## config.mk

```make
export PLATFORM = asap7
export DESIGN_NAME = mul_div_exec_ctrl_flat
export DESIGN_NICKNAME = d
export VERILOG_FILES = /design/src/rtl/mul_div_exec_ctrl_if.sv /design/src/rtl/mul_div_exec_ctrl.sv /design/src/flat_wrapper.sv
export SDC_FILE = /design/constraint.sdc
export NUM_CORES = 2
export LEC_CHECK = 0
export BUFFER_PORTS_ARGS = -buffer_cell BUFx2_ASAP7_75t_R
export CAP_MARGIN = 20
export CELL_PAD_IN_SITES_DETAIL_PLACEMENT = 1
export CELL_PAD_IN_SITES_GLOBAL_PLACEMENT = 1
export CORE_MARGIN = 2
export CORE_UTILIZATION = 46
export CORNER = TC
export DETAILED_ROUTE_END_ITERATION = 8
export GPL_ROUTABILITY_DRIVEN = 0
export PLACE_DENSITY = 0.88
export SYNTH_ARGS = -nofsm -noshare
export SYNTH_HDL_FRONTEND = slang
export SYNTH_SLANG_ARGS = --single-unit
export TNS_END_PERCENT = 50
```

## constraint.sdc

```tcl
# times in ps, capacitances in fF
create_clock -name clk -period 1325 [get_ports clk]
set_clock_uncertainty 20 [all_clocks]
set_input_delay 132.5 -clock clk [delete_from_list [all_inputs] [get_ports clk]]
set_output_delay 132.5 -clock clk [all_outputs]
set_load 1 [all_outputs]
```

## src/rtl/mul_div_exec_ctrl_if.sv

```systemverilog
// rtl/mul_div_exec_ctrl_if.sv - issue-queue and CDB signal bundle for the mul/div execution controller
interface mul_div_exec_ctrl_if;
  logic        issue_valid;
  logic [31:0] op1_data;
  logic [31:0] op2_data;
  logic [5:0]  rd_tag;
  logic        rd_tag_valid;
  logic [2:0]  funct3;
  logic        ex_done;
  logic        busy;
  logic        cdb_req;
  logic        cdb_grant;
  logic [5:0]  cdb_tag_out;
  logic [31:0] cdb_data_out;

  modport master (
    output issue_valid, op1_data, op2_data, rd_tag, rd_tag_valid, funct3, cdb_grant,
    input  ex_done, busy, cdb_req, cdb_tag_out, cdb_data_out
  );

  modport slave (
    input  issue_valid, op1_data, op2_data, rd_tag, rd_tag_valid, funct3, cdb_grant,
    output ex_done, busy, cdb_req, cdb_tag_out, cdb_data_out
  );
endinterface

```

## src/rtl/mul_div_exec_ctrl.sv

```systemverilog
// rtl/mul_div_exec_ctrl.sv - RV32M sequencer: fixed-latency multiply, restoring divide, CDB hold
module mul_div_exec_ctrl #(
  parameter int MUL_CYCLES = 3
) (
  input  logic                clk,
  input  logic                rst,
  mul_div_exec_ctrl_if.slave  bus
);

  typedef enum logic [1:0] {S_IDLE, S_MUL, S_DIV, S_DONE} state_t;

  state_t      r_state, w_next;
  logic [2:0]  r_funct3;
  logic [5:0]  r_tag;
  logic [31:0] r_op1, r_op2;
  logic [3:0]  r_mul_cnt;
  logic [4:0]  r_div_cnt;
  logic [31:0] r_rem, r_quo, r_dvs;
  logic        r_q_neg, r_r_neg;
  logic [31:0] r_cdb_data;
  logic [5:0]  r_cdb_tag;

  logic        w_capture;
  logic        w_in_signed;
  logic [31:0] w_abs1, w_abs2;
  logic        w_div_zero, w_div_ovf, w_special;
  logic [31:0] w_special_res;

  assign w_capture   = (r_state == S_IDLE) && bus.issue_valid && bus.rd_tag_valid && rst;
  assign w_in_signed = ~bus.funct3[0];
  assign w_abs1      = (w_in_signed && bus.op1_data[31]) ? (~bus.op1_data + 32'd1) : bus.op1_data;
  assign w_abs2      = (w_in_signed && bus.op2_data[31]) ? (~bus.op2_data + 32'd1) : bus.op2_data;

  // Divide corner cases never enter the iterative loop; their result is known at capture.
  assign w_div_zero  = (bus.op2_data == 32'd0);
  assign w_div_ovf   = w_in_signed && (bus.op1_data == 32'h8000_0000) && (bus.op2_data == 32'hFFFF_FFFF);
  assign w_special   = bus.funct3[2] && (w_div_zero || w_div_ovf);
  always_comb begin
    w_special_res = 32'd0;
    if (w_div_zero)
      w_special_res = bus.funct3[1] ? bus.op1_data : 32'hFFFF_FFFF;
    else
      w_special_res = bus.funct3[1] ? 32'd0 : 32'h8000_0000;
  end

  logic        w_a_signed, w_b_signed;
  logic [63:0] w_a64, w_b64, w_prod;
  logic [31:0] w_mul_res;

  assign w_a_signed = (r_funct3[1:0] != 2'b11) && r_op1[31];
  assign w_b_signed = ~r_funct3[1] && r_op2[31];
  assign w_a64      = {{32{w_a_signed}}, r_op1};
  assign w_b64      = {{32{w_b_signed}}, r_op2};
  assign w_prod     = w_a64 * w_b64;
  assign w_mul_res  = (r_funct3[1:0] == 2'b00) ? w_prod[31:0] : w_prod[63:32];

  logic [32:0] w_shift, w_diff;
  logic        w_qbit;
  logic [31:0] w_rem_next, w_quo_next, w_div_res;

  // One restoring step: shift the next dividend bit in, subtract if it fits.
  assign w_shift    = {r_rem, r_quo[31]};
  assign w_diff     = w_shift - {1'b0, r_dvs};
  assign w_qbit     = ~w_diff[32];
  assign w_rem_next = w_qbit ? w_diff[31:0] : w_shift[31:0];
  assign w_quo_next = {r_quo[30:0], w_qbit};
  assign w_div_res  = r_funct3[1] ? (r_r_neg ? (~w_rem_next + 32'd1) : w_rem_next)
                                  : (r_q_neg ? (~w_quo_next + 32'd1) : w_quo_next);

  always_ff @(posedge clk or negedge rst) begin
    if (!rst)
      r_state <= S_IDLE;
    else
      r_state <= w_next;
  end

  always_comb begin
    w_next = r_state;
    case (r_state)
      S_IDLE: begin
        if (w_capture) begin
          if (!bus.funct3[2])
            w_next = S_MUL;
          else if (w_special)
            w_next = S_DONE;
          else
            w_next = S_DIV;
        end
      end
      S_MUL:   if (r_mul_cnt == 4'd0) w_next = S_DONE;
      S_DIV:   if (r_div_cnt == 5'd0) w_next = S_DONE;
      S_DONE:  if (bus.cdb_grant)     w_next = S_IDLE;
      default: w_next = S_IDLE;
    endcase
  end

  always_ff @(posedge clk or negedge rst) begin
    if (!rst) begin
      r_funct3   <= 3'd0;
      r_tag      <= 6'd0;
      r_op1      <= 32'd0;
      r_op2      <= 32'd0;
      r_mul_cnt  <= 4'd0;
      r_div_cnt  <= 5'd0;
      r_rem      <= 32'd0;
      r_quo      <= 32'd0;
      r_dvs      <= 32'd0;
      r_q_neg    <= 1'b0;
      r_r_neg    <= 1'b0;
      r_cdb_data <= 32'd0;
      r_cdb_tag  <= 6'd0;
    end else begin
      case (r_state)
        S_IDLE: begin
          if (w_capture) begin
            r_funct3  <= bus.funct3;
            r_tag     <= bus.rd_tag;
            r_op1     <= bus.op1_data;
            r_op2     <= bus.op2_data;
            r_mul_cnt <= 4'(MUL_CYCLES - 1);
            r_div_cnt <= 5'd31;
            r_rem     <= 32'd0;
            r_quo     <= w_abs1;
            r_dvs     <= w_abs2;
            r_q_neg   <= w_in_signed && (bus.op1_data[31] ^ bus.op2_data[31]);
            r_r_neg   <= w_in_signed && bus.op1_data[31];
            if (w_special) begin
              r_cdb_data <= w_special_res;
              r_cdb_tag  <= bus.rd_tag;
            end
          end
        end
        S_MUL: begin
          if (r_mul_cnt == 4'd0) begin
            r_cdb_data <= w_mul_res;
            r_cdb_tag  <= r_tag;
          end else begin
            r_mul_cnt <= r_mul_cnt - 4'd1;
          end
        end
        S_DIV: begin
          r_rem <= w_rem_next;
          r_quo <= w_quo_next;
          if (r_div_cnt == 5'd0) begin
            r_cdb_data <= w_div_res;
            r_cdb_tag  <= r_tag;
          end else begin
            r_div_cnt <= r_div_cnt - 5'd1;
          end
        end
        default: ;
      endcase
    end
  end

  assign bus.ex_done      = w_capture;
  assign bus.busy         = (r_state != S_IDLE);
  assign bus.cdb_req      = (r_state == S_DONE);
  assign bus.cdb_tag_out  = r_cdb_tag;
  assign bus.cdb_data_out = r_cdb_data;

endmodule
```

## src/flat_wrapper.sv

```systemverilog
// flat-port wrapper written by rule: the top's interface ports become plain ports
module mul_div_exec_ctrl_flat 
#(
  parameter int MUL_CYCLES = 3
)
  (clk, rst, bus_issue_valid, bus_op1_data, bus_op2_data, bus_rd_tag, bus_rd_tag_valid, bus_funct3, bus_cdb_grant, bus_ex_done, bus_busy, bus_cdb_req, bus_cdb_tag_out, bus_cdb_data_out);
  mul_div_exec_ctrl_if bus_i ();
  input  logic clk;
  input  logic rst;
  input wire logic [$bits(bus_i.issue_valid)-1:0] bus_issue_valid;
  input wire logic [$bits(bus_i.op1_data)-1:0] bus_op1_data;
  input wire logic [$bits(bus_i.op2_data)-1:0] bus_op2_data;
  input wire logic [$bits(bus_i.rd_tag)-1:0] bus_rd_tag;
  input wire logic [$bits(bus_i.rd_tag_valid)-1:0] bus_rd_tag_valid;
  input wire logic [$bits(bus_i.funct3)-1:0] bus_funct3;
  input wire logic [$bits(bus_i.cdb_grant)-1:0] bus_cdb_grant;
  output wire logic [$bits(bus_i.ex_done)-1:0] bus_ex_done;
  output wire logic [$bits(bus_i.busy)-1:0] bus_busy;
  output wire logic [$bits(bus_i.cdb_req)-1:0] bus_cdb_req;
  output wire logic [$bits(bus_i.cdb_tag_out)-1:0] bus_cdb_tag_out;
  output wire logic [$bits(bus_i.cdb_data_out)-1:0] bus_cdb_data_out;
  assign bus_i.issue_valid = bus_issue_valid;
  assign bus_i.op1_data = bus_op1_data;
  assign bus_i.op2_data = bus_op2_data;
  assign bus_i.rd_tag = bus_rd_tag;
  assign bus_i.rd_tag_valid = bus_rd_tag_valid;
  assign bus_i.funct3 = bus_funct3;
  assign bus_i.cdb_grant = bus_cdb_grant;
  assign bus_ex_done = bus_i.ex_done;
  assign bus_busy = bus_i.busy;
  assign bus_cdb_req = bus_i.cdb_req;
  assign bus_cdb_tag_out = bus_i.cdb_tag_out;
  assign bus_cdb_data_out = bus_i.cdb_data_out;
  mul_div_exec_ctrl #(.MUL_CYCLES(MUL_CYCLES)) u_core (.clk(clk), .rst(rst), .bus(bus_i));
endmodule
```

==> flow_metrics.tcl <==
set metrics [dict create \
    synth_comb_area_leader "adder cells" \
    fin_tns_setup_ps 0 \
    yosysWarnings 1 \
    synth_fa_ha_area_frac 0.286 \
    fin_crit_ps 1297 \
    grt_pass1_wl_microns 34400 \
    finalCritPeriodShare 0.979 \
    antenna_left 0 \
    cp_slowest_cell "FAx1" \
    critPathMaxStageDelay_ps 153 \
    port_buffers 118 \
    row_count 153 \
    max_slew_margin 0.233 \
    cp.required_ps 1366 \
    hp-class "input port to async pin" \
    clkSinkCount 218 \
    drt_wl_total_microns 22800 \
    diodes 0 \
    drtIter0Drc 1412 \
    tightest_slew_ps 245 \
    clock_latency_ps 92 \
    drc 0 \
    syn_area_per_cell_sq_um 0.110 \
    fin_nets 8490 \
    crit_path_end_kind "flop" \
    yosysUniqueCellTypes 39 \
    finalHoldViolCount 0 \
    cts_root_buf "BUFx8" \
    critPathKind "flop to flop" \
    status "completed" \
    drive_gt1_frac 0.257 \
    avgRoutedWirePerCell_microns 2.93 \
    synthesis.area_sq_um 799 \
    synthFlopType "DFFASRHQNx1" \
    clock_path_buffers 3 \
    die_area_sq_um 2090 \
    worst_setup_path_start_kind "flop" \
    fmax_mhz 771 \
    r2r_cells 25 \
    cts-buffers-inserted 16 \
    cts.clk_slew.worst_paths_ps 16 \
    num_vias 59800 \
    worst_path_most_repeated_cell "FAx1" \
    synthSimpleGateAreaFrac 0.230 \
    synth_compound_area_frac 0.122 \
    syn_to_final_growth_pct 3.39 \
    dieHeight_microns 45.7 \
    yosys.area_share.xor_xnor 0.116 \
    max_cap_viol_count 0 \
    grt_start_max_net_pins 81 \
    netlist_instances 7246 \
    yosysSeqAreaShare 0.103 \
    final-setup-viol-count 0 \
    h-tree-depth 1 \
    core_sq_um 1720 \
    track_usage 0.130 \
    async_flop_share 1.00 \
    grt.overflow.total 0 \
    arrival_ps 1338 \
    via_per_inst 7.68 \
    drt-pass1-iter-count 5 \
    ys_seq_elements 218 \
    grt_pass1_vias 59500 \
    crit_fanout 17 \
    ios 119 \
    die_w_microns 45.7 \
    cts_tree "built" \
    dpl.hpwl_microns 19100 \
    initial_core_util 0.465 \
    slew_violations 0 \
    rsz0062_at_grt "no" \
]
==> per-layer routing <==
metal,up-vias,GRT usage,wire (microns)
M2,35300,0.278,6680
M5,2,0.0235,653
M7,-,0,0
M3,4950,0.289,12100
M4,395,0.0364,3410
M1,19200,-,-
M6,0,0,0
==> worst max-delay path, delay by kind of cell, from the launching register on <==
| kind | cells | cell delay (ps) |
|---|---|---|
| compound gates | 8 | 257 |
| xor+xnor | 4 | 155 |
| fa+ha+maj | 5 | 390 |
| buf+inv | 3 | 109 |
| flops | 1 | 142 |
| simple gates | 5 | 185 |
==> flip-flops by register name, indices dropped and copies added, names as in the netlist <==
name / count
u_core.r_funct3: 2
u_core.r_quo: 32
u_core.r_rem: 32
u_core.bus.cdb_tag_out: 6
u_core.r_state: 2
u_core.r_op1: 32
u_core.bus.cdb_data_out: 32
u_core.r_tag: 6
u_core.r_q_neg: 1
u_core.r_dvs: 32
u_core.r_div_cnt: 5
u_core.r_r_neg: 1
u_core.r_mul_cnt: 4
u_core.r_op2: 31
==> cells in the final DEF, fill, tap and decap left out, types with 12 or more instances in the layout <==
master / count
OA22x2: 27
NAND2x1: 203
BUFx2: 119
AO31x2: 13
OA211x2: 73
INVx1: 1946
OA21x2: 225
BUFx16f: 13
AO22x1: 19
TIEHIx1: 218
OR5x1: 15
XNOR2x2: 362
AOI21x1: 48
OR4x1: 33
FAx1: 1018
BUFx10: 12
OR2x2: 251
AND2x2: 212
OAI21x1: 84
AND3x1: 106
BUFx3: 143
OAI22x1: 32
AND4x1: 22
AO21x1: 248
DFFASRHQNx1: 218
BUFx6f: 44
AO32x1: 18
OA31x2: 17
MAJx2: 156
XOR2x2: 217
AND5x1: 19
NOR2x1: 1073
OR3x1: 121
AO221x1: 24
==> path summary, 6_finish.rpt <==
check | from | end | slack, ps
hold reg to reg | u_core.r_div_cnt[3]$_DFFE_PN0P_ | u_core.r_div_cnt[3]$_DFFE_PN0P_ | 36
max in group asynchronous | rst | u_core.r_op1[31]$_DFFE_PN0P_ | 1086
min in group clk | u_core.r_div_cnt[3]$_DFFE_PN0P_ | u_core.r_div_cnt[3]$_DFFE_PN0P_ | 36
setup reg to reg | u_core.r_op2[3]$_DFFE_PN0P_ | u_core.bus.cdb_data_out[29]$_DFFE_PN0P_ | 28
setup / recovery | u_core.r_op2[3]$_DFFE_PN0P_ | u_core.bus.cdb_data_out[29]$_DFFE_PN0P_ | 28
hold / removal | rst | u_core.r_rem[18]$_DFFE_PN0P_ | 22
==> Yosys cell counts, drive strengths merged, types with 4 or more instances <==
library cell,instances,share of area
AO211,6,0.0018
AOI22,11,0.0020
AND3,106,0.012
AND5,19,0.0028
FA,1018,0.26
AO22,19,0.0031
OA21,225,0.029
NOR2,1073,0.12
XNOR2,362,0.073
AND4,22,0.0028
AO221,24,0.0044
OR2,251,0.027
OAI21,84,0.012
XOR2,217,0.044
INV,1947,0.11
AO21,248,0.027
NAND3,5,0.0010
OA22,27,0.0049
AO32,18,0.0026
OAI22,32,0.0058
AOI211,8,0.0018
OR3,121,0.013
NAND2,203,0.022
OA222,4,0.00088
MAJ,156,0.026
OR5,15,0.0022
DFFASRHQN,218,0.10
OA31,17,0.0047
AOI21,48,0.0070
OR4,33,0.0042
NOR3,7,0.0014
BUF,400,0.037
AND2,212,0.023
AO31,13,0.0038
OA211,73,0.011
==> per-stage QoR <==
stage          instances  worst slack (ps)  hold slack [ps]  cell area [sq um]  utilization
4_1_cts             7784              17.8             20.5                826        0.480
2_1_floorplan       7463              26.4             34.6                809            -
5_1_grt             7786              2.00             17.1                827        0.481
3_5_place_dp        7757              29.7             36.9                820        0.477
6_report            7786              27.9             21.9                827        0.481
3_3_place_gp        7757              53.8             36.0                820        0.477
==> kinds of logic (layout without fill, tap and decap cells) <==
kind of cell    Yosys count  after routing
buf+inv                2347           2287
compound gates          860            860
flops                   218            218
xor+xnor                579            579
simple gates           2067           2067
fa+ha+maj              1174           1174
other cells               1            218
==> timing repair <==
item                       in CTS  in global routing
gates resized for setup         0                  0
setup buffers                   0                  2
setup endpoints to repair       0                  1
hold buffers                    0                  0
==> final cells by class <==
type / instances / area (sq um)
tie: 218 / 9.54
sequential: 218 / 82.6
timing repair buffer: 313 / 29.3
clock inverter: 6 / 0.875
tap: 383 / 11.2
multi-input combinational: 4680 / 602
clock buffer: 21 / 5.45
fill: 12100 / 893
inverter: 1947 / 85.2
Power is not shown: default switching activity piles up to over one toggle a cycle in this logic, so the estimate is an artifact.
